The PDK used here is ASAP7 with modified .lib files: the timing, capacitance and power values were changed, while the .lef, .gds and wire RC files are unchanged. All results below are for the modified .lib, and differ from what the original PDK gives.

===== src/rtl/poly_small_gen_if.sv =====
// Sample-in / coefficient-out stream bundle for poly_small_gen.
// master = generator side, slave = sampler/consumer side.
interface poly_small_gen_if #(
    parameter int SW   = 7,
    parameter int LOGN = 9,
    parameter int PW   = 1
);
    logic            samp_valid;
    logic            samp_ready;
    logic [SW-1:0]   samp_val;
    logic            out_valid;
    logic            out_ready;
    logic [SW-1:0]   out_coef;
    logic [LOGN-1:0] out_idx;
    logic [PW-1:0]   out_poly;
    logic            out_last;

    modport master (
        input  samp_valid,
        input  samp_val,
        input  out_ready,
        output samp_ready,
        output out_valid,
        output out_coef,
        output out_idx,
        output out_poly,
        output out_last
    );

    modport slave (
        output samp_valid,
        output samp_val,
        output out_ready,
        input  samp_ready,
        input  out_valid,
        input  out_coef,
        input  out_idx,
        input  out_poly,
        input  out_last
    );
endinterface


===== src/rtl/poly_small_gen.sv =====
// Small-polynomial generator: parity-enforced coefficient stream with
// saturating squared-norm accumulation and a 2-entry output FIFO.
module poly_small_gen #(
    parameter int LOGN       = 9,
    parameter int NPOLY      = 2,
    parameter int SW         = 7,
    parameter int NW         = 24,
    parameter int NORM_BOUND = 16822
) (
    input  logic          clk,
    input  logic          rst_n,
    input  logic          start,
    input  logic          abort,
    poly_small_gen_if.master io,
    output logic          busy,
    output logic          done,
    output logic [NW-1:0] norm_sq,
    output logic          norm_ok,
    output logic [15:0]   rej_cnt
);
    localparam int PW = (NPOLY > 2) ? $clog2(NPOLY) : 1;
    localparam int AW = ((NW > 2*SW) ? NW : 2*SW) + 1;
    localparam int CW = (NW > 31) ? NW + 1 : 32;
    localparam logic [AW-1:0] NMAX =
        {{(AW-NW){1'b0}}, {NW{1'b1}}};
    localparam logic [CW-1:0] BOUND = CW'(NORM_BOUND);
    localparam logic [PW-1:0] PLAST = PW'(NPOLY - 1);

    typedef enum logic [1:0] {
        S_IDLE,
        S_RUN,
        S_DRAIN,
        S_DONE
    } state_t;

    typedef struct packed {
        logic [SW-1:0]   coef;
        logic [LOGN-1:0] idx;
        logic [PW-1:0]   poly;
        logic            last;
    } ent_t;

    state_t          state;
    state_t          state_nx;
    ent_t            mem [2];
    ent_t            head;
    logic            rd_ptr;
    logic            wr_ptr;
    logic [1:0]      cnt;
    logic [LOGN-1:0] idx;
    logic [PW-1:0]   poly;
    logic            parity;

    logic            acc;
    logic            last_idx;
    logic            last_poly;
    logic            pass;
    logic            push;
    logic            rej;
    logic            pop;
    logic            fin;

    logic [2*SW-1:0] sx;
    logic [2*SW-1:0] sq;
    logic [AW-1:0]   sum;
    logic [NW-1:0]   norm_nx;

    assign io.samp_ready = (state == S_RUN) && (cnt != 2'd2);
    assign io.out_valid  = (cnt != 2'd0);

    assign head         = mem[rd_ptr];
    assign io.out_coef  = head.coef;
    assign io.out_idx   = head.idx;
    assign io.out_poly  = head.poly;
    assign io.out_last  = head.last;

    assign busy = (state == S_RUN) || (state == S_DRAIN);
    assign done = (state == S_DONE);

    assign acc       = io.samp_valid && io.samp_ready && !abort;
    assign last_idx  = (idx == {LOGN{1'b1}});
    assign last_poly = (poly == PLAST);
    assign pass      = parity ^ io.samp_val[0];
    assign push      = acc && (!last_idx || pass);
    assign rej       = acc && last_idx && !pass;
    assign pop       = io.out_valid && io.out_ready;
    assign fin       = push && last_idx && last_poly;

    // Low 2*SW bits of the unsigned square equal the signed square.
    assign sx  = {{SW{io.samp_val[SW-1]}}, io.samp_val};
    assign sq  = sx * sx;
    assign sum = {{(AW-NW){1'b0}}, norm_sq}
               + {{(AW-2*SW){1'b0}}, sq};
    assign norm_nx = (sum > NMAX) ? {NW{1'b1}} : sum[NW-1:0];

    always_comb begin
        state_nx = state;
        unique case (state)
            S_IDLE:  if (start) state_nx = S_RUN;
            S_RUN:   if (fin) state_nx = S_DRAIN;
            S_DRAIN: if (cnt == 2'd0) state_nx = S_DONE;
            S_DONE:  state_nx = S_IDLE;
            default: state_nx = S_IDLE;
        endcase
        if (abort) state_nx = S_IDLE;
    end

    always_ff @(posedge clk or negedge rst_n) begin
        if (!rst_n) state <= S_IDLE;
        else        state <= state_nx;
    end

    always_ff @(posedge clk or negedge rst_n) begin
        if (!rst_n) begin
            for (int i = 0; i < 2; i++) mem[i] <= '0;
            rd_ptr  <= 1'b0;
            wr_ptr  <= 1'b0;
            cnt     <= 2'd0;
            idx     <= '0;
            poly    <= '0;
            parity  <= 1'b0;
            norm_sq <= '0;
            norm_ok <= 1'b0;
            rej_cnt <= '0;
        end else if (abort) begin
            rd_ptr <= 1'b0;
            wr_ptr <= 1'b0;
            cnt    <= 2'd0;
        end else begin
            if ((state == S_IDLE) && start) begin
                idx     <= '0;
                poly    <= '0;
                parity  <= 1'b0;
                norm_sq <= '0;
                norm_ok <= 1'b0;
                rej_cnt <= '0;
            end
            if (push) begin
                mem[wr_ptr] <= '{
                    coef: io.samp_val,
                    idx:  idx,
                    poly: poly,
                    last: last_idx && last_poly
                };
                wr_ptr  <= !wr_ptr;
                idx     <= idx + 1'b1;
                norm_sq <= norm_nx;
                parity  <= last_idx ? 1'b0 : pass;
                if (last_idx)
                    poly <= last_poly ? '0 : poly + 1'b1;
            end
            if (rej && (rej_cnt != 16'hFFFF))
                rej_cnt <= rej_cnt + 16'd1;
            if (pop) rd_ptr <= !rd_ptr;
            unique case ({push, pop})
                2'b10:   cnt <= cnt + 2'd1;
                2'b01:   cnt <= cnt - 2'd1;
                default: ;
            endcase
            // Norm is frozen once draining, so the verdict latches here.
            if ((state == S_DRAIN) && (cnt == 2'd0))
                norm_ok <= ({{(CW-NW){1'b0}}, norm_sq} <= BOUND);
        end
    end
endmodule


===== src/flat_wrapper.sv =====
// flat-port wrapper written by rule: the top's interface ports become plain ports
module poly_small_gen_flat 
#(
    parameter int LOGN       = 9,
    parameter int NPOLY      = 2,
    parameter int SW         = 7,
    parameter int NW         = 24,
    parameter int NORM_BOUND = 16822
)
  (clk, rst_n, start, abort, busy, done, norm_sq, norm_ok, rej_cnt, io_samp_valid, io_samp_val, io_out_ready, io_samp_ready, io_out_valid, io_out_coef, io_out_idx, io_out_poly, io_out_last);
  poly_small_gen_if #(.SW(SW), .LOGN(LOGN), .PW(1)) io_i ();
  input  logic clk;
  input  logic rst_n;
  input  logic start;
  input  logic abort;
  output logic busy;
  output logic done;
  output logic [NW-1:0] norm_sq;
  output logic norm_ok;
  output logic [15:0] rej_cnt;
  input wire logic [$bits(io_i.samp_valid)-1:0] io_samp_valid;
  input wire logic [$bits(io_i.samp_val)-1:0] io_samp_val;
  input wire logic [$bits(io_i.out_ready)-1:0] io_out_ready;
  output wire logic [$bits(io_i.samp_ready)-1:0] io_samp_ready;
  output wire logic [$bits(io_i.out_valid)-1:0] io_out_valid;
  output wire logic [$bits(io_i.out_coef)-1:0] io_out_coef;
  output wire logic [$bits(io_i.out_idx)-1:0] io_out_idx;
  output wire logic [$bits(io_i.out_poly)-1:0] io_out_poly;
  output wire logic [$bits(io_i.out_last)-1:0] io_out_last;
  assign io_i.samp_valid = io_samp_valid;
  assign io_i.samp_val = io_samp_val;
  assign io_i.out_ready = io_out_ready;
  assign io_samp_ready = io_i.samp_ready;
  assign io_out_valid = io_i.out_valid;
  assign io_out_coef = io_i.out_coef;
  assign io_out_idx = io_i.out_idx;
  assign io_out_poly = io_i.out_poly;
  assign io_out_last = io_i.out_last;
  poly_small_gen #(.LOGN(LOGN), .NPOLY(NPOLY), .SW(SW), .NW(NW), .NORM_BOUND(NORM_BOUND)) u_core (.clk(clk), .rst_n(rst_n), .start(start), .abort(abort), .io(io_i), .busy(busy), .done(done), .norm_sq(norm_sq), .norm_ok(norm_ok), .rej_cnt(rej_cnt));
endmodule

===== config.mk =====
export PLATFORM = asap7
export DESIGN_NAME = poly_small_gen_flat
export DESIGN_NICKNAME = d
export VERILOG_FILES = /design/src/rtl/poly_small_gen_if.sv /design/src/rtl/poly_small_gen.sv /design/src/flat_wrapper.sv
export SDC_FILE = /design/constraint.sdc
export NUM_CORES = 1
export LEC_CHECK = 0
export BUFFER_PORTS_ARGS = -buffer_cell BUFx2_ASAP7_75t_R
export CELL_PAD_IN_SITES_DETAIL_PLACEMENT = 1
export CELL_PAD_IN_SITES_GLOBAL_PLACEMENT = 1
export CORE_ASPECT_RATIO = 0.8
export CORE_UTILIZATION = 45
export CORNER = WC
export CTS_CLUSTER_DIAMETER = 8
export DETAILED_ROUTE_END_ITERATION = 6
export HOLD_SLACK_MARGIN = 12.0
export PLACE_DENSITY_LB_ADDON = 0.15
export SLEW_MARGIN = 40
export SYNTH_ARGS = -nofsm -noshare
export SYNTH_HDL_FRONTEND = slang
export SYNTH_SLANG_ARGS = --single-unit
export WC_NLDM_LIB_FILES = /design/modified/asap7sc7p5t_AO_RVT_SS_nldm_211120.lib /design/modified/asap7sc7p5t_INVBUF_RVT_SS_nldm_220122.lib /design/modified/asap7sc7p5t_OA_RVT_SS_nldm_211120.lib /design/modified/asap7sc7p5t_SIMPLE_RVT_SS_nldm_211120.lib /design/modified/asap7sc7p5t_SEQ_RVT_SS_nldm_220123.lib

===== constraint.sdc =====
# times in ps, capacitances in fF
create_clock -name clk -period 1420 [get_ports clk]
set_clock_uncertainty 10 [all_clocks]
set_input_delay 71 -clock clk [delete_from_list [all_inputs] [get_ports clk]]
set_output_delay 71 -clock clk [all_outputs]
set_load 5 [all_outputs]

===== asap7_excerpts/config.mk =====
# Some lines of asap7/config.mk
# The design's config.mk overrides what is set with ?=.
export DONT_USE_CELLS          = *x1p*_ASAP7* *xp*_ASAP7*
export DONT_USE_CELLS          += SDF* ICG*
export PLACE_DENSITY ?= 0.60
export MIN_ROUTING_LAYER       ?= M2
export MIN_CLK_ROUTING_LAYER   ?= M4
export MAX_ROUTING_LAYER       ?= M7

===== asap7_excerpts/tech.lef =====
# Some lines of asap7/lef/asap7_tech_1x_201209.lef
LAYER M1
  TYPE ROUTING ;
  DIRECTION VERTICAL ;
  PITCH 0.036 ;
  WIDTH 0.018 ;
END M1
LAYER M2
  TYPE ROUTING ;
  DIRECTION HORIZONTAL ;
  WIDTH 0.018 ;
  PITCH 0.045 0.036 ;
END M2
LAYER M3
  TYPE ROUTING ;
  DIRECTION VERTICAL ;
  PITCH 0.036 ;
  WIDTH 0.018 ;
END M3
LAYER M4
  TYPE ROUTING ;
  DIRECTION HORIZONTAL ;
  PITCH 0.048 ;
  WIDTH 0.024 ;
END M4
LAYER M5
  TYPE ROUTING ;
  DIRECTION VERTICAL ;
  PITCH 0.048 ;
  WIDTH 0.024 ;
END M5
LAYER M6
  TYPE ROUTING ;
  DIRECTION HORIZONTAL ;
  PITCH 0.064 ;
  WIDTH 0.032 ;
END M6
LAYER M7
  TYPE ROUTING ;
  DIRECTION VERTICAL ;
  PITCH 0.064 ;
  WIDTH 0.032 ;
  TYPE ROUTING ;
  DIRECTION VERTICAL ;
END M7
# Some lines of asap7/lef/asap7sc7p5t_28_R_1x_220121a.lef
SITE asap7sc7p5t
  CLASS CORE ;
  SIZE 0.054 BY 0.270 ;
END asap7sc7p5t

===== asap7_excerpts/setRC.tcl =====
# Some lines of asap7/setRC.tcl
# kohm/um and fF/um, for estimates until the routed wires are extracted.
set_layer_rc -layer M2 -resistance 4.62311E-02 -capacitance 1.84542E-01
set_layer_rc -layer M3 -resistance 3.63251E-02 -capacitance 1.53955E-01
set_layer_rc -layer M4 -resistance 2.03083E-02 -capacitance 1.89434E-01
set_layer_rc -layer M5 -resistance 1.93005E-02 -capacitance 1.71593E-01
set_layer_rc -layer M6 -resistance 1.18619E-02 -capacitance 1.76146E-01
set_layer_rc -layer M7 -resistance 1.25311E-02 -capacitance 1.47030E-01
set_wire_rc -signal -resistance 3.23151E-02 -capacitance 1.73323E-01
set_wire_rc -clock -resistance 5.13971E-02 -capacitance 1.44549E-01

===== asap7_excerpts/modified/cells.lib =====
/* modified .lib: these are not the original PDK's values */
/* An excerpt, not the whole library; the values are the modified ones that the flow read. Cells:
   for some kinds of gate, the type with the most instances after synthesis of run 1. Some cells of
   the worst setup path after synthesis of run 1 are included. Delay tables are given for some arcs
   of that path, cut to the rows and columns near its slews and loads. Of an arc's conditions, only
   those that set its delay on the path are kept. Further tables are examples, with their first few
   index points only. All files have the units and conditions of the first. Other cells, attributes
   and tables are omitted. */
/* /design/modified/asap7sc7p5t_AO_RVT_SS_nldm_211120.lib (modified) */
library (asap7sc7p5t_AO_RVT_SS_nldm_211120) {
  delay_model : table_lookup;
  capacitive_load_unit (1,ff);
  leakage_power_unit : "1pW";
  time_unit : "1ps";
  voltage_unit : "1V";
  nom_voltage : 0.63;
  lu_table_template (delay_template_7x7_x1) {
    variable_1 : input_net_transition;
    variable_2 : total_output_net_capacitance;
  }
  power_lut_template (power_template_7x7_x1) {
    variable_1 : input_transition_time;
    variable_2 : total_output_net_capacitance;
  }
  cell (AO21x1_ASAP7_75t_R) {
    area : 0.08748;
    leakage_power () {
      value : 3781.5;
    }
    pin (Y) {
      direction : output;
      function : "(A1 * A2) + (B)";
      internal_power () {
        related_pin : "B";
        when : "(!A1 * !A2)";
        rise_power (power_template_7x7_x1) {
          index_1 ("5, 10");
          index_2 ("0.72, 1.44, 2.88");
          values ( \
            "0.0685309, 0.0707791, 0.0724972", \
            "0.0665458, 0.068881, 0.0707614" \
          );
        }
      }
    }
    pin (A1) {
      direction : input;
      capacitance : 0.565957;
    }
    pin (A2) {
      direction : input;
      capacitance : 0.581077;
    }
    pin (B) {
      direction : input;
      capacitance : 0.582055;
    }
  }
  cell (AOI221x1_ASAP7_75t_R) {
    area : 0.20412;
    pin (Y) {
      direction : output;
      function : "(!A1 * !B1 * !C) + (!A1 * !B2 * !C) + (!A2 * !B1 * !C) + (!A2 * !B2 * !C)";
      timing () {
        related_pin : "A1";
        timing_sense : negative_unate;
        timing_type : combinational;
        when : "(A2 * !B1 * !B2 * !C)";
        cell_fall (delay_template_7x7_x1) {
          index_1 ("10, 20");
          index_2 ("0.72, 1.44, 2.88");
          values ( \
            "14.8456, 19.0812, 27.3642", \
            "16.7973, 21.1638, 29.3962" \
          );
        }
      }
    }
    pin (A1) {
      direction : input;
      capacitance : 0.902971;
    }
    pin (A2) {
      direction : input;
      capacitance : 0.853301;
    }
    pin (B1) {
      direction : input;
      capacitance : 0.904347;
    }
    pin (B2) {
      direction : input;
      capacitance : 0.860456;
    }
    pin (C) {
      direction : input;
      capacitance : 0.898283;
    }
  }
}
/* /design/modified/asap7sc7p5t_INVBUF_RVT_SS_nldm_220122.lib (modified) */
library (asap7sc7p5t_INVBUF_RVT_SS_nldm_211120) {
  lu_table_template (delay_template_7x7_x1) {
    variable_1 : input_net_transition;
    variable_2 : total_output_net_capacitance;
  }
  cell (BUFx2_ASAP7_75t_R) {
    area : 0.0729;
    leakage_power () {
      value : 3394.62;
    }
    pin (Y) {
      direction : output;
      function : "A";
    }
    pin (A) {
      direction : input;
      capacitance : 0.49637;
    }
  }
  cell (BUFx6f_ASAP7_75t_R) {
    area : 0.1458;
    pin (Y) {
      direction : output;
      function : "A";
      timing () {
        related_pin : "A";
        timing_sense : positive_unate;
        timing_type : combinational;
        cell_fall (delay_template_7x7_x1) {
          index_1 ("10, 20, 40");
          index_2 ("2.88, 5.76, 11.52, 23.04");
          values ( \
            "22.2861, 25.2059, 30.1196, 38.9238", \
            "25.3512, 28.3294, 33.2975, 42.0933", \
            "31.4061, 34.4047, 39.3467, 48.1111" \
          );
        }
      }
    }
    pin (A) {
      direction : input;
      capacitance : 1.09686;
    }
  }
  cell (INVx1_ASAP7_75t_R) {
    area : 0.04374;
    leakage_power () {
      value : 1873.97;
    }
    pin (Y) {
      direction : output;
      function : "!A";
      timing () {
        related_pin : "A";
        timing_sense : negative_unate;
        timing_type : combinational;
        cell_rise (delay_template_7x7_x1) {
          index_1 ("20, 40, 80, 160");
          index_2 ("1.44, 2.88");
          values ( \
            "17.0245, 24.9183", \
            "22.8023, 31.3699", \
            "30.6013, 42.4354", \
            "40.6818, 57.2174" \
          );
        }
      }
    }
    pin (A) {
      direction : input;
      capacitance : 0.700307;
    }
  }
}
/* /design/modified/asap7sc7p5t_OA_RVT_SS_nldm_211120.lib (modified) */
library (asap7sc7p5t_OA_RVT_SS_nldm_211120) {
  lu_table_template (delay_template_7x7_x1) {
    variable_1 : input_net_transition;
    variable_2 : total_output_net_capacitance;
  }
  power_lut_template (power_template_7x7_x1) {
    variable_1 : input_transition_time;
    variable_2 : total_output_net_capacitance;
  }
  cell (OA211x2_ASAP7_75t_R) {
    area : 0.11664;
    pin (Y) {
      direction : output;
      function : "(A1 * B * C) + (A2 * B * C)";
      timing () {
        related_pin : "A2";
        timing_sense : positive_unate;
        timing_type : combinational;
        cell_rise (delay_template_7x7_x1) {
          index_1 ("40, 80, 160");
          index_2 ("1.44, 2.88");
          values ( \
            "31.5632, 35.8251", \
            "38.5027, 42.8564", \
            "47.7286, 52.1745" \
          );
        }
      }
    }
    pin (A1) {
      direction : input;
      capacitance : 0.420842;
    }
    pin (A2) {
      direction : input;
      capacitance : 0.447705;
    }
    pin (B) {
      direction : input;
      capacitance : 0.339396;
    }
    pin (C) {
      direction : input;
      capacitance : 0.348895;
    }
  }
  cell (OA21x2_ASAP7_75t_R) {
    area : 0.10206;
    leakage_power () {
      value : 6413.9;
    }
    pin (Y) {
      direction : output;
      function : "(A1 * B) + (A2 * B)";
      internal_power () {
        related_pin : "B";
        when : "(!A1 * A2)";
        rise_power (power_template_7x7_x1) {
          index_1 ("5, 10");
          index_2 ("1.44, 2.88");
          values ( \
            "0.156926, 0.163819", \
            "0.15473, 0.161381" \
          );
        }
      }
    }
    pin (A1) {
      direction : input;
      capacitance : 0.477095;
    }
    pin (A2) {
      direction : input;
      capacitance : 0.504919;
    }
    pin (B) {
      direction : input;
      capacitance : 0.494395;
    }
  }
}
/* /design/modified/asap7sc7p5t_SIMPLE_RVT_SS_nldm_211120.lib (modified) */
library (asap7sc7p5t_SIMPLE_RVT_SS_nldm_211120) {
  lu_table_template (delay_template_7x7_x1) {
    variable_1 : input_net_transition;
    variable_2 : total_output_net_capacitance;
  }
  cell (AND2x2_ASAP7_75t_R) {
    area : 0.08748;
    leakage_power () {
      value : 4426.58;
    }
    pin (Y) {
      direction : output;
      function : "(A * B)";
      timing () {
        related_pin : "A";
        timing_sense : positive_unate;
        timing_type : combinational;
        cell_rise (delay_template_7x7_x1) {
          index_1 ("5, 10, 20");
          index_2 ("1.44, 2.88");
          values ( \
            "19.8321, 23.8087", \
            "20.8315, 24.8061", \
            "22.6675, 26.6297" \
          );
        }
      }
    }
    pin (A) {
      direction : input;
      capacitance : 0.420646;
    }
    pin (B) {
      direction : input;
      capacitance : 0.460965;
    }
  }
  cell (FAx1_ASAP7_75t_R) {
    area : 0.20412;
    leakage_power () {
      value : 7587.54;
    }
    pin (CON) {
      direction : output;
      function : "(!A * !B) + (!A * !CI) + (!B * !CI)";
    }
    pin (SN) {
      direction : output;
      function : "(A * B * !CI) + (A * !B * CI) + (!A * B * CI) + (!A * !B * !CI)";
      timing () {
        related_pin : "A";
        timing_sense : non_unate;
        timing_type : combinational;
        cell_fall (delay_template_7x7_x1) {
          index_1 ("20, 40");
          index_2 ("0.72, 1.44, 2.88");
          values ( \
            "56.5477, 76.6245, 116.441", \
            "61.2091, 81.3953, 121.225" \
          );
        }
      }
    }
    pin (A) {
      direction : input;
      capacitance : 2.00089;
    }
    pin (B) {
      direction : input;
      capacitance : 2.18933;
    }
    pin (CI) {
      direction : input;
      capacitance : 1.66136;
    }
  }
  cell (NAND2x1_ASAP7_75t_R) {
    area : 0.08748;
    leakage_power () {
      value : 1754.23;
    }
    pin (Y) {
      direction : output;
      function : "(!A) + (!B)";
      timing () {
        related_pin : "B";
        timing_sense : negative_unate;
        timing_type : combinational;
        cell_rise (delay_template_7x7_x1) {
          index_1 ("20, 40, 80");
          index_2 ("0.72, 1.44, 2.88");
          values ( \
            "11.7572, 14.9542, 21.3508", \
            "15.4807, 19.6898, 26.2791", \
            "20.618, 26.3392, 35.2591" \
          );
        }
      }
    }
    pin (A) {
      direction : input;
      capacitance : 0.897152;
    }
    pin (B) {
      direction : input;
      capacitance : 0.896711;
    }
  }
  cell (NOR2x1_ASAP7_75t_R) {
    area : 0.08748;
    leakage_power () {
      value : 2596.86;
    }
    pin (Y) {
      direction : output;
      function : "(!A * !B)";
      timing () {
        related_pin : "A";
        timing_sense : negative_unate;
        timing_type : combinational;
        cell_rise (delay_template_7x7_x1) {
          index_1 ("5, 10");
          index_2 ("0.72, 1.44, 2.88");
          values ( \
            "8.36682, 11.1569, 16.6761", \
            "9.34608, 12.1568, 17.6987" \
          );
        }
      }
    }
    pin (A) {
      direction : input;
      capacitance : 1.02482;
    }
    pin (B) {
      direction : input;
      capacitance : 1.04166;
    }
  }
  cell (OR3x1_ASAP7_75t_R) {
    area : 0.08748;
    leakage_power () {
      value : 2848.12;
    }
    pin (Y) {
      direction : output;
      function : "(A) + (B) + (C)";
    }
    pin (A) {
      direction : input;
      capacitance : 0.626064;
    }
    pin (B) {
      direction : input;
      capacitance : 0.582429;
    }
    pin (C) {
      direction : input;
      capacitance : 0.583023;
    }
  }
  cell (OR5x1_ASAP7_75t_R) {
    area : 0.11664;
    pin (Y) {
      direction : output;
      function : "(A) + (B) + (C) + (D) + (E)";
      timing () {
        related_pin : "E";
        timing_sense : positive_unate;
        timing_type : combinational;
        cell_fall (delay_template_7x7_x1) {
          index_1 ("10, 20, 40");
          index_2 ("0.72, 1.44");
          values ( \
            "54.5695, 59.9609", \
            "56.0222, 61.404", \
            "58.3655, 63.7445" \
          );
        }
      }
    }
    pin (A) {
      direction : input;
      capacitance : 0.550686;
    }
    pin (B) {
      direction : input;
      capacitance : 0.495602;
    }
    pin (C) {
      direction : input;
      capacitance : 0.493841;
    }
    pin (D) {
      direction : input;
      capacitance : 0.4953;
    }
    pin (E) {
      direction : input;
      capacitance : 0.537704;
    }
  }
  cell (TIEHIx1_ASAP7_75t_R) {
    area : 0.04374;
    leakage_power () {
      value : 2.79873;
    }
    pin (H) {
      direction : output;
      function : "1";
    }
  }
  cell (XNOR2x2_ASAP7_75t_R) {
    area : 0.16038;
    leakage_power () {
      value : 7445.51;
    }
    pin (Y) {
      direction : output;
      function : "(A * B) + (!A * !B)";
      timing () {
        related_pin : "A";
        timing_sense : positive_unate;
        timing_type : combinational;
        when : "B";
        cell_rise (delay_template_7x7_x1) {
          index_1 ("5, 10");
          index_2 ("1.44, 2.88");
          values ( \
            "18.691, 22.1405", \
            "19.4667, 22.9174" \
          );
        }
      }
    }
    pin (A) {
      direction : input;
      capacitance : 1.09165;
    }
    pin (B) {
      direction : input;
      capacitance : 1.03914;
    }
  }
}
/* /design/modified/asap7sc7p5t_SEQ_RVT_SS_nldm_220123.lib (modified) */
library (asap7sc7p5t_SEQ_RVT_SS_nldm_220123) {
  lu_table_template (delay_template_7x7) {
    variable_1 : input_net_transition;
    variable_2 : total_output_net_capacitance;
  }
  power_lut_template (passive_power_template_7x1) {
    variable_1 : input_transition_time;
  }
  cell (DFFASRHQNx1_ASAP7_75t_R) {
    area : 0.37908;
    leakage_power () {
      value : 8969.83;
    }
    pin (QN) {
      direction : output;
      function : "IQN";
      timing () {
        related_pin : "CLK";
        timing_sense : non_unate;
        timing_type : rising_edge;
        cell_rise (delay_template_7x7) {
          index_1 ("5, 10, 20");
          index_2 ("0.72, 1.44");
          values ( \
            "64.8535, 71.846", \
            "66.4377, 73.4428", \
            "69.6354, 76.6472" \
          );
        }
      }
    }
    pin (CLK) {
      direction : input;
      capacitance : 0.494739;
      internal_power () {
        when : "(!D * !RESETN * !SETN * !QN)";
        rise_power (passive_power_template_7x1) {
          index_1 ("5, 10, 20");
          values ( \
            "0.303543, 0.301295, 0.297735" \
          );
        }
      }
    }
    pin (D) {
      direction : input;
      capacitance : 0.601705;
    }
    pin (RESETN) {
      direction : input;
      capacitance : 0.802588;
    }
    pin (SETN) {
      direction : input;
      capacitance : 1.17011;
    }
    ff (IQN,IQNN) {
      clear : "!SETN";
      clocked_on : "CLK";
      next_state : "!D";
      preset : "!RESETN";
    }
  }
}

The following results are with the modified .lib, not the original.
=== Use of the excerpt's cells after synthesis of run 1 ===
{| class="wikitable"
|+ Instances and area
! cell !! count !! total area (um^2)
|-
| INVx1 || 113 || 4.943
|-
| DFFASRHQNx1 || 94 || 35.634
|-
| AO21x1 || 69 || 6.036
|-
| OA21x2 || 67 || 6.838
|-
| NAND2x1 || 62 || 5.424
|-
| AND2x2 || 49 || 4.287
|-
| BUFx2 || 38 || 2.770
|-
| OR3x1 || 34 || 2.974
|-
| NOR2x1 || 32 || 2.799
|-
| XNOR2x2 || 27 || 4.330
|-
| FAx1 || 23 || 4.695
|-
| OA211x2 || 18 || 2.100
|-
| BUFx6f || 5 || 0.729
|-
| AOI221x1 || 3 || 0.612
|-
| OR5x1 || 3 || 0.350
|-
| TIEHIx1 || 1 || 0.044
|-
| other types (32) || 211 || 25.238
|-
| total || 849 || 109.802
|}

=== Worst setup path after synthesis of run 1, arc by arc ===
OpenSTA, ideal clock, no wires.

* Path kind: input-to-reg
* Arrival at the input port: 71.0 ps

{| class="wikitable"
|+ Arc by arc
! cell !! timing arc !! edge in and out !! input transition (ps) !! fanout !! load capacitance (fF) !! cell delay (ps)
|-
| BUFx3 || A->Y || fall->fall || 0.0 || 9 || 7.46 || 31.0
|-
| BUFx2 || A->Y || fall->fall || 28.0 || 10 || 5.47 || 41.8
|-
| NAND2x1 || B->Y || fall->rise || 30.1 || 2 || 2.70 || 23.0
|-
| INVx1 || A->Y || rise->fall || 34.8 || 2 || 2.60 || 24.1
|-
| FAx1 || B->CON || fall->rise || 27.9 || 2 || 1.79 || 47.1
|-
| FAx1 || CON->SN || rise->fall || 75.4 || 1 || 0.70 || 28.1
|-
| INVx1 || A->Y || fall->rise || 34.9 || 1 || 2.00 || 24.6
|-
| FAx1 || A->SN || rise->fall || 31.5 || 1 || 0.70 || 58.6
|-
| INVx1 || A->Y || fall->rise || 46.5 || 1 || 2.19 || 28.8
|-
| FAx1 || B->SN || rise->fall || 36.1 || 1 || 1.66 || 86.1
|-
| FAx1 || CI->CON || fall->rise || 57.6 || 7 || 4.29 || 81.8
|-
| FAx1 || CON->SN || rise->fall || 138.6 || 3 || 3.38 || 65.6
|-
| FAx1 || B->SN || fall->fall || 105.1 || 4 || 3.36 || 152.0
|-
| INVx1 || A->Y || fall->rise || 109.5 || 3 || 2.35 || 42.9
|-
| OA211x2 || A2->Y || rise->rise || 52.5 || 1 || 0.35 || 30.5
|-
| OA211x2 || C->Y || rise->rise || 11.5 || 4 || 3.05 || 31.8
|-
| OA31x2 || A2->Y || rise->rise || 22.2 || 2 || 1.46 || 28.2
|-
| AOI221x1 || A1->Y || rise->fall || 14.2 || 3 || 2.19 || 24.3
|-
| OR3x2 || B->Y || fall->fall || 38.3 || 4 || 4.17 || 54.1
|-
| BUFx6f || A->Y || fall->fall || 28.3 || 10 || 7.70 || 32.5
|-
| OR5x1 || E->Y || fall->fall || 18.0 || 1 || 1.09 || 58.5
|-
| OAI21x1 || B->Y || fall->rise || 23.3 || 1 || 0.60 || 8.8
|}

* Data arrival time: 1,075.2 ps
* Data required time: 1,379.0 ps
* Slack: 303.8 ps

The following results are with the modified .lib, not the original.
==> results.json, run 1 <==
{
  "hp-class": "in2async",
  "clkTransAtPathRegs_ps": 43,
  "core_area_um2": 239,
  "finalPower_w": 0.000337,
  "io-pin-count": 76,
  "wl_m3_um": 1130,
  "drt_wl_total_um": 2320,
  "startpoint": "io_samp_val[0]",
  "synth_seq_area_share_pct": 32.5,
  "synth_warnings": 1,
  "tightest_slew_ps": 182,
  "cts_tree": "done",
  "placed_cells": 1080,
  "cts_sinks": 94,
  "clkLatencyLatePin_ps": 86,
  "syn_area_per_cell_um2": 0.129,
  "cts_inserted_buffers": 9,
  "wl_per_cell_um": 2.10,
  "setup_viol": 0,
  "arrival_ps": 1191,
  "grt-ovfl-total": 0,
  "final_cells": 1106,
  "min_period_over_period_pct": 80.2,
  "cellLeakagePower_nw": 2840,
  "grt_pass1_wl_um": 3750,
  "dieWidth_um": 19.5,
  "syn2layout_area_growth_pct": 11.2,
  "grt_pass1_vias": 7310,
  "wl_m4_um": 131,
  "final_common_cell": "INVx1",
  "multi_input_area_um2": 64.2,
  "fill_cells": 1710,
  "diodes": 0,
  "rsz0062_at_grt": "no",
  "final_cell_mix": "INVx1, DFFASRHQNx1, TIEHIx1",
  "max_freq_mhz": 878,
  "root_buffer": "BUFx4",
  "yosysTopAreaCell": "DFFASRHQNx1",
  "die_area_um2": 311,
  "syn_inst": 849,
  "regToRegStartpoint": "u_core.idx[0]$_DFFE_PN0P_",
  "wirelength_m2_um": 1010,
  "hpwl_um": 1760,
  "r2r_cells": 10,
  "clk_path_buf_depth": 2,
  "p_per_area_mw_per_mm2": 2760,
  "ant_nets": 0,
  "place_congestion": 0.549,
  "route.detailed.drc": 0,
  "drive_above_1_share_pct": 34.3,
  "track_usage_pct": 9.08,
  "fin_crit_ps": 1139,
  "h-tree-depth": 3,
  "drt-initial-drc-count": 133,
  "worstSetupPathType": "in2reg",
  "ir_drop_v": 0.000873,
  "start_util_pct": 45.9,
  "cp_max_fo": 25,
  "end_kind": "register",
  "drv_cap": 0,
  "required_ps": 1472,
  "async_flop_share_pct": 100,
  "synth.area.top_cells": "DFFASRHQNx1, OA21x2, AO21x1",
  "synth_ff_type": "DFFASRHQNx1",
  "synth_seq_cells": 94,
  "status": "completed",
  "io_buffer_count": 75,
  "hold_ws_ps": 21.2,
  "yosys.cell_types.count": 48,
  "fin_nets": 1035,
  "synth_area_um2": 110,
  "num_rows": 51,
  "viasPerCell": 7.18,
  "postLayoutCoreUtil_pct": 51.0,
  "die_h_um": 16.0,
  "slew_viol_final": 0,
  "r2r_slack_ps": 719,
  "synth_top_cell_area_share_pct": 32.5,
  "grt_max_degree": 38,
  "finalSetupTns_ps": 0,
  "dr.pass1.iters": 3,
  "finalHoldViolations": 0,
  "route.vias.total": 7941,
  "start_kind": "input port",
  "ff_latch_area_um2": 35.6,
  "slew_headroom_pct": 43.0,
  "cts_setup_buffers": 0
}
==> sequential cells by signal, summed over array words and instances (netlist names) <==
signal and flops:
u_core.last_poly 1, u_core.wr_ptr 1, u_core.mem 36, u_core.parity 1
u_core.idx 9, u_core.cnt 2, u_core.rd_ptr 1, u_core.norm_ok 1
u_core.rej_cnt 16, u_core.norm_sq 24, u_core.state 2
==> where the power goes <==
group / internal, W / switching (W) / total [W]
sequential: 0.0000915 / 0.0000162 / 0.000108
combinational: 0.0000899 / 0.000103 / 0.000195
clock: 0.00000990 / 0.0000237 / 0.0000336
==> metal layers <==
layer  GRT usage, %  share of wire, %  vias up
M5             2.29               2.4        0
M3             17.8                49      293
M6                0                 0        0
M7                0                 0        -
M1                -                 -     3011
M2             22.9                43     4581
M4             1.33               5.6       56
==> path summary, 6_finish.rpt <==
check,endpoint
setup / recovery,u_core.norm_sq[13]$_DFFE_PN0P_
max in group asynchronous,u_core.mem[29]$_DFFE_PN0P_
min in group clk,u_core.mem[33]$_DFFE_PN0P_
hold / removal,u_core.norm_sq[21]$_DFFE_PN0P_
hold reg to reg,u_core.mem[0]$_DFFE_PN0P_
setup reg to reg,u_core.norm_sq[15]$_DFFE_PN0P_
==> cells in the mapped netlist, types with 6 or more instances <==
| cell | instances |
|---|---|
| BUFx3 | 11 |
| BUFx2 | 38 |
| OAI21x1 | 43 |
| OA211x2 | 18 |
| MAJx2 | 10 |
| AND2x2 | 49 |
| AO32x1 | 14 |
| FAx1 | 23 |
| OR3x1 | 34 |
| OR2x2 | 20 |
| XOR2x2 | 10 |
| NAND2x1 | 62 |
| XNOR2x2 | 27 |
| OR4x1 | 8 |
| DFFASRHQNx1 | 94 |
| AND4x1 | 10 |
| AOI21x1 | 18 |
| INVx1 | 113 |
| OA21x2 | 67 |
| AND3x1 | 26 |
| NOR2x1 | 32 |
| OAI22x1 | 6 |
| AO21x1 | 69 |
==> kinds of logic (layout without fill, tap and decap cells) <==
logic type | count (synthesis) | count (layout) | share of synthesized area [%]
adder cells (fa/ha/maj) | 33 | 33 | 5.47
AND/OR/NAND/NOR | 255 | 255 | 21.0
buffers and inverters | 170 | 232 | 9.00
other | 1 | 94 | 0.0398
XOR/XNOR | 37 | 37 | 5.40
flip-flops | 94 | 94 | 32.5
AO/OA/AOI/OAI | 259 | 259 | 26.6
==> final cells by class <==
class | instances | share of cell area [%]
Timing Repair Buffer | 103 | 7.15
Multi-Input combinational cell | 584 | 52.6
Tie cell | 94 | 3.37
Clock inverter | 5 | 0.322
Inverter | 113 | 4.05
Clock buffer | 11 | 0.872
Tap cell | 102 | 2.44
Sequential cell | 94 | 29.2
==> stage by stage <==
stage	cell area, µm²	worst slack [ps]
3_3_place_gp	118	206
2_1_floorplan	114	304
4_1_cts	121	284
3_5_place_dp	120	190
5_1_grt	122	236
6_report	122	281
==> critical path, stage by stage <==
cell,delay [ps]
BUFx2,66
INVx1,40
NAND2x1,27
FAx1,90
FAx1,73
INVx1,30
FAx1,89
FAx1,169
FAx1,181
INVx1,57
OA211x2,34
OA211x2,33
OA31x2,29
AOI221x1,26
OR3x2,72
NOR2x2,40
OR3x1,27
AND3x1,27
==> what timing repair did <==
item / in CTS / in global routing
gates resized for setup: 0 / 0
hold buffers: 6 / 0
hold endpoints to repair: 20 / 0
No activity file was read; power rests on OpenSTA's default activity.
==> run 2, diff against run 1 <==
--- a/config.mk
+++ b/config.mk
@@ -5,11 +5,12 @@
 export SDC_FILE = /design/constraint.sdc
 export NUM_CORES = 1
 export LEC_CHECK = 0
+export ABC_AREA = 1
 export BUFFER_PORTS_ARGS = -buffer_cell BUFx2_ASAP7_75t_R
 export CELL_PAD_IN_SITES_DETAIL_PLACEMENT = 1
 export CELL_PAD_IN_SITES_GLOBAL_PLACEMENT = 1
 export CORE_ASPECT_RATIO = 0.8
-export CORE_UTILIZATION = 45
+export CORE_UTILIZATION = 44
 export CORNER = WC
 export CTS_CLUSTER_DIAMETER = 8
 export DETAILED_ROUTE_END_ITERATION = 6
==> constraint.sdc (replaced) <==
# times in ps, capacitances in fF
create_clock -name clk -period 1010 [get_ports clk]
set_clock_uncertainty 10 [all_clocks]
set_input_delay 50.5 -clock clk [delete_from_list [all_inputs] [get_ports clk]]
set_output_delay 50.5 -clock clk [all_outputs]
set_load 5 [all_outputs]
The following results are with the modified .lib, not the original.
==> run 2 against run 1 <==
  * Design area up 0.17%
  * Largest cell class unchanged
  * Die area hardly changed
  * Critical endpoint is now u_core.norm_sq[18]$_DFFE_PN0P_
  * Synthesized area shrank 2.3%
  * Clock-buffer cell count did not move
  * Sequential cell count is the same
  * Utilization rose by 0.085 points
  * Final cell count increased by 1.7%
==> results.json, run 2 <==
{
  "status": "completed",
  "synth.area.top_cells": "DFFASRHQNx1, NOR2x1, XOR2x2",
  "tightest_slew_ps": 180,
  "track_usage_pct": 8.63,
  "reg_top3": "u_core.mem: 36 flops, u_core.norm_sq: 24 flops, u_core.rej_cnt: 16 flops",
  "num_rows": 51,
  "cts_inserted_buffers": 9,
  "start_kind": "input port",
  "diodes": 0,
  "cellLeakagePower_nw": 2770,
  "ant_nets": 0,
  "hpwl_um": 1690,
  "yosys.cell_types.count": 37,
  "fin_nets": 1054,
  "regMostFlops": "u_core.mem",
  "die_h_um": 16.0,
  "viasPerCell": 6.65,
  "io_buffer_count": 75,
  "hp-class": "in2async",
  "synthAdderAreaFrac_pct": 4.50,
  "synth_ff_type": "DFFASRHQNx1",
  "largest_reg_flops": 36,
  "fin_crit_ps": 911,
  "ctsHoldBuffers": 18,
  "start_util_pct": 44.8,
  "yosysTopAreaCell": "DFFASRHQNx1",
  "synth_most_common_cell": "INVx1",
  "worstSetupPathType": "in2reg",
  "async_flop_share_pct": 100,
  "die_area_um2": 311,
  "ir_drop_v": 0.00126,
  "route.detailed.drc": 0,
  "stdcell_area_um2": 122,
  "synth_comb_area_leader": "compound AO/OA/AOI/OAI gates",
  "max_stage_delay_ps": 130,
  "grt_pass1_vias": 7073,
  "h-tree-depth": 3,
  "finalSetupTns_ps": 0,
  "final_cell_mix": "INVx1, NOR2x1, DFFASRHQNx1, TIEHIx1, BUFx2",
  "cts_setup_buffers": 0,
  "dieWidth_um": 19.5,
  "r2r_slack_ps": 420,
  "slew_headroom_pct": 43.9,
  "drt-initial-drc-count": 147,
  "max_freq_mhz": 1100,
  "path_cells": "BUFx2, BUFx2, AND2x2, INVx1, FAx1, FAx1, INVx1, FAx1, FAx1, FAx1, NOR2x1, INVx1, AND2x2, INVx1, OA21x2, AOI21x1, OAI21x1, NOR3x1, OAI21x1, NOR2x1, OAI21x1, NOR2x1, OAI21x1",
  "synth_warnings": 1,
  "cts_sinks": 94,
  "synth_seq_cells": 94,
  "drive_above_1_share_pct": 25.9,
  "synth-simple-area-share_pct": 22.6,
  "synth_area_um2": 107,
  "end_kind": "register",
  "required_ps": 1062,
  "ctsResizeCount": 0,
  "rsz0062_at_grt": "no",
  "setup_viol": 0,
  "syn_inst": 839,
  "core_area_um2": 239,
  "syn_area_per_cell_um2": 0.128,
  "synth_common_cells": "INVx1, NOR2x1, DFFASRHQNx1",
  "clk_path_buf_depth": 2,
  "synth_top_cell_area_share_pct": 33.2,
  "synth_seq_area_share_pct": 33.2,
  "fill_cells": 1764,
  "grt-ovfl-total": 0,
  "min_period_over_period_pct": 90.2,
  "p_per_area_mw_per_mm2": 4580,
  "syn2layout_area_growth_pct": 14.0,
  "wl_per_cell_um": 1.92,
  "dpl_cell_area_um2": 119,
  "path_depth": 23,
  "grt_max_degree": 37,
  "synthXorXnorAreaFrac_pct": 7.92,
  "final_common_cell": "INVx1",
  "cp_common_cell": "FAx1",
  "clkTransAtPathRegs_ps": 43,
  "arrival_ps": 964,
  "finalHoldViolations": 0,
  "cp_num_buf_inv": 6,
  "place_congestion": 0.559,
  "grt_pass1_wl_um": 3550,
  "drv_cap": 0,
  "slew_viol_final": 0,
  "r2r_cells": 14,
  "io-pin-count": 76,
  "route.vias.total": 7480,
  "root_buffer": "BUFx4",
  "synth_compound_area_share_pct": 23.4,
  "drt_wl_total_um": 2160,
  "cp_slowest_cell": "FAx1",
  "crit_family": "adder cells",
  "cts_tree": "done",
  "cp_max_fo": 9,
  "dr.pass1.iters": 3,
  "clkLatencyLatePin_ps": 88
}
-- run 2: cell types whose count changed after synthesis, sizes merged, moves of 13 or more --
cell   before  now
XOR2       10   45
NOR2       33  102
OR3        36    5
BUF        57   33
OA211      18    3
OAI22       6   19
OA21       67    9
XNOR2      27    8
OAI21      43   56
AOI21      18   48
OR2        21    1
INV       113  141
-- run 2: per-stage QoR --
step                      std cells  hold slack, ps  setup WS (ps)  util (%)  power, W
after floorplan                 932            16.2           79.8         -  0.000468
after global placement         1086            56.2           24.6      49.3  0.000511
after detailed placement       1090            55.4           8.54      49.7  0.000513
after CTS                      1124            13.0           88.5      51.0  0.000564
after global routing           1125            15.7           51.8      51.1  0.000585
final                          1125            18.4           98.7      51.1  0.000560
-- run 2: power by group --
| group | switching, W | total [W] | internal [W] |
|---|---|---|---|
| logic | 0.000201 | 0.000341 | 0.000138 |
| registers | 0.0000229 | 0.000167 | 0.000144 |
| clock network | 0.0000353 | 0.0000513 | 0.0000159 |
| total | 0.000260 | 0.000560 | 0.000297 |
-- run 2: worst min-delay path: cells and delay by family --
family / cells / cell delay (ps)
buffers and inverters: 4 / 100
-- run 2: cell families after synthesis --
logic type      count (synthesis)
buf+inv                       174
fa+ha+maj                      24
xor+xnor                       53
simple gates                  263
compound gates                230
other cells                     1
flops                          94
-- run 2: final cells by class --
type,instances,area [µm²],area share (%)
clock buffers,11,1.15,0.942
clock inverters,5,0.700,0.572
inverters,141,6.28,5.14
multi-input cells,570,62.7,51.3
flip-flops and latches,94,35.6,29.1
well taps,102,2.97,2.43
tie cells,94,4.11,3.36
repair buffers,108,8.75,7.15
-- run 2: worst paths after layout --
kind,startpoint,endpoint
max,io_samp_val[4],u_core.norm_sq[18]$_DFFE_PN0P_
min,rst_n,u_core.norm_sq[9]$_DFFE_PN0P_
max reg2reg,u_core.rej_cnt[0]$_DFFE_PN0P_,u_core.rej_cnt[7]$_DFFE_PN0P_
min reg2reg,u_core.norm_ok$_DFFE_PN0P_,u_core.norm_ok$_DFFE_PN0P_
max in group asynchronous,rst_n,u_core.mem[27]$_DFFE_PN0P_
min in group clk,io_samp_val[3],u_core.mem[14]$_DFFE_PN0P_
-- run 2: per-layer routing --
| metal | vias to the layer above | GRT usage, % | wire length [µm] |
|---|---|---|---|
| M1 | 2897 | - | - |
| M2 | 4255 | 22.0 | 976 |
| M3 | 269 | 16.7 | 1030 |
| M4 | 59 | 1.76 | 119 |
| M5 | 0 | 1.61 | 38 |
| M6 | 0 | 0 | 0 |
| M7 | - | 0 | 0 |
==> run 3, diff against run 2 <==
--- a/config.mk
+++ b/config.mk
@@ -16,6 +16,7 @@
 export DETAILED_ROUTE_END_ITERATION = 6
 export HOLD_SLACK_MARGIN = 12.0
 export PLACE_DENSITY_LB_ADDON = 0.15
+export REMOVE_ABC_BUFFERS = 1
 export SLEW_MARGIN = 40
 export SYNTH_ARGS = -nofsm -noshare
 export SYNTH_HDL_FRONTEND = slang
The following results are with the modified .lib, not the original.
==> run 3 against run 2 <==
  * Critical path depth grew 1
  * Sequential cell count unchanged
  * Power up 1.2%
  * Die area did not move
==> results.json, run 3 (synthesized netlist as in run 2, its figures left out) <==
{
  "min_period_over_period_pct": 90.3,
  "hpwl_um": 1690,
  "p_per_area_mw_per_mm2": 4590,
  "ir_drop_v": 0.00132,
  "arrival_ps": 962,
  "pwr-share-comb_pct": 60.5,
  "num_rows": 51,
  "maxUsedRoutingLayer": "M5",
  "sw_frac_of_total_pct": 46.7,
  "finalPower_w": 0.000567,
  "drv_cap": 0,
  "grt_max_degree": 37,
  "final_common_cell": "INVx1",
  "dr.pass1.iters": 3,
  "power_frac_clock_pct": 10.0,
  "viasPerCell": 6.56,
  "drive_above_1_share_pct": 26.1,
  "slew_headroom_pct": 44.1,
  "cts_sinks": 94,
  "finalHoldViolations": 0,
  "status": "completed",
  "clkLatencyLatePin_ps": 91,
  "fin_nets": 1057,
  "track_usage_pct": 8.65,
  "dpl_cell_area_um2": 119,
  "route.vias.total": 7405,
  "drt-initial-drc-count": 179,
  "worstSetupPathType": "in2reg",
  "regToRegStartpoint": "u_core.rej_cnt[0]$_DFFE_PN0P_",
  "ctsResizeCount": 0,
  "seqPwrFrac_pct": 29.5,
  "final_cells": 1128,
  "syn2layout_area_growth_pct": 15.1,
  "finalSetupTns_ps": 0,
  "tightest_slew_ps": 179,
  "start_util_pct": 44.8,
  "core_area_um2": 239,
  "hp-class": "in2async",
  "p_sw_w": 0.000264,
  "largest_reg_flops": 36,
  "r2r_slack_ps": 420,
  "max_freq_mhz": 1100,
  "place_congestion": 0.555,
  "cts_tree": "done",
  "placed_cells": 1091,
  "required_ps": 1060,
  "cellLeakagePower_nw": 2840,
  "reg_top3": "u_core.mem: 36 flops, u_core.norm_sq: 24 flops, u_core.rej_cnt: 16 flops",
  "dieWidth_um": 19.5,
  "wl_per_cell_um": 1.91,
  "cp_max_fo": 5,
  "root_buffer": "BUFx4",
  "ant_nets": 0,
  "grt_pass1_wl_um": 3560,
  "grt_pass1_vias": 7175,
  "io_buffer_count": 75,
  "setup_viol": 0,
  "clk_path_buf_depth": 2,
  "stdcell_area_um2": 124,
  "r2r_cells": 14,
  "io-pin-count": 76,
  "clkTransAtPathRegs_ps": 47,
  "final_cell_mix": "INVx1, NOR2x1, DFFASRHQNx1, TIEHIx1, BUFx2",
  "regMostFlops": "u_core.mem",
  "wirelength_m2_um": 958,
  "h-tree-depth": 3,
  "route.detailed.drc": 0,
  "die_area_um2": 311,
  "p_int_w": 0.000299,
  "rsz0062_at_grt": "no",
  "wl_m3_um": 1050,
  "start_kind": "input port",
  "end_kind": "register",
  "drt_wl_total_um": 2150,
  "grt-ovfl-total": 0,
  "wl_m4_um": 105,
  "r2r_end": "u_core.rej_cnt[5]$_DFFE_PN0P_",
  "die_h_um": 16.0,
  "slew_viol_final": 0,
  "cts_inserted_buffers": 9,
  "fin_crit_ps": 912,
  "diodes": 0,
  "postLayoutCoreUtil_pct": 51.6
}
[run 3: cell type report]
type / count / area [µm²]
Tie cell: 94 / 4.11
Timing Repair Buffer: 111 / 9.48
Tap cell: 102 / 2.97
Fill cell: 1733 / 116
Multi-Input combinational cell: 570 / 62.7
Sequential cell: 94 / 35.6
Clock inverter: 7 / 1.44
Inverter: 141 / 6.28
Clock buffer: 9 / 0.919
[run 3: metrics by stage]
step / hold slack [ps] / setup slack, ps
final: 22.0 / 98.1
after global routing: 17.1 / 56.2
after global placement: 56.4 / 31.3
after detailed placement: 54.7 / 22.1
after floorplan: 16.2 / 126
after CTS: 13.2 / 98.8
[run 3: worst max-delay path: stages]
cell	delay, ps
BUFx2	21
BUFx2	26
INVx1	35
NOR2x1	21
INVx1	20
FAx1	85
FAx1	73
INVx1	29
FAx1	88
FAx1	130
FAx1	131
NOR2x1	29
INVx1	18
AND2x2	27
INVx1	17
OA21x2	23
AOI21x1	9
OAI21x1	23
NOR3x1	26
OAI21x1	29
NOR2x1	14
OAI21x1	14
NOR2x1	11
OAI21x1	11
[run 3: worst max path at each step]
stage                     slack, ps                              to            from  cells past startpoint
final                            98  u_core.norm_sq[18]$_DFFE_PN0P_  io_samp_val[6]                     24
after global routing             56  u_core.norm_sq[18]$_DFFE_PN0P_  io_samp_val[3]                     23
after CTS                        99  u_core.norm_sq[18]$_DFFE_PN0P_  io_samp_val[6]                     24
after detailed placement         22  u_core.norm_sq[18]$_DFFE_PN0P_  io_samp_val[5]                     22
after global placement           31  u_core.norm_sq[18]$_DFFE_PN0P_  io_samp_val[5]                     22
after floorplan                 126  u_core.norm_sq[18]$_DFFE_PN0P_  io_samp_val[6]                     22
[run 3: repair_timing]
action / CTS / global route
endpoints found under the hold margin: 49 / 1
setup buffers: 0 / 0
hold buffers: 18 / 1
[run 3: layer usage]
metal	vias to the layer above	GRT usage, %
M1	2902	-
M2	4224	21.7
M3	227	17.1
M4	52	1.71
M5	0	1.59
M6	0	0
M7	-	0
[run 3: power groups by stage]
stage	clock, W	sequential [W]	combinational (W)
2_1_floorplan	0	0.000169	0.000295
3_3_place_gp	0	0.000170	0.000340
6_report	0.0000567	0.000167	0.000343
4_1_cts	0.0000583	0.000167	0.000345
3_5_place_dp	0	0.000171	0.000343
5_1_grt	0.0000609	0.000169	0.000361
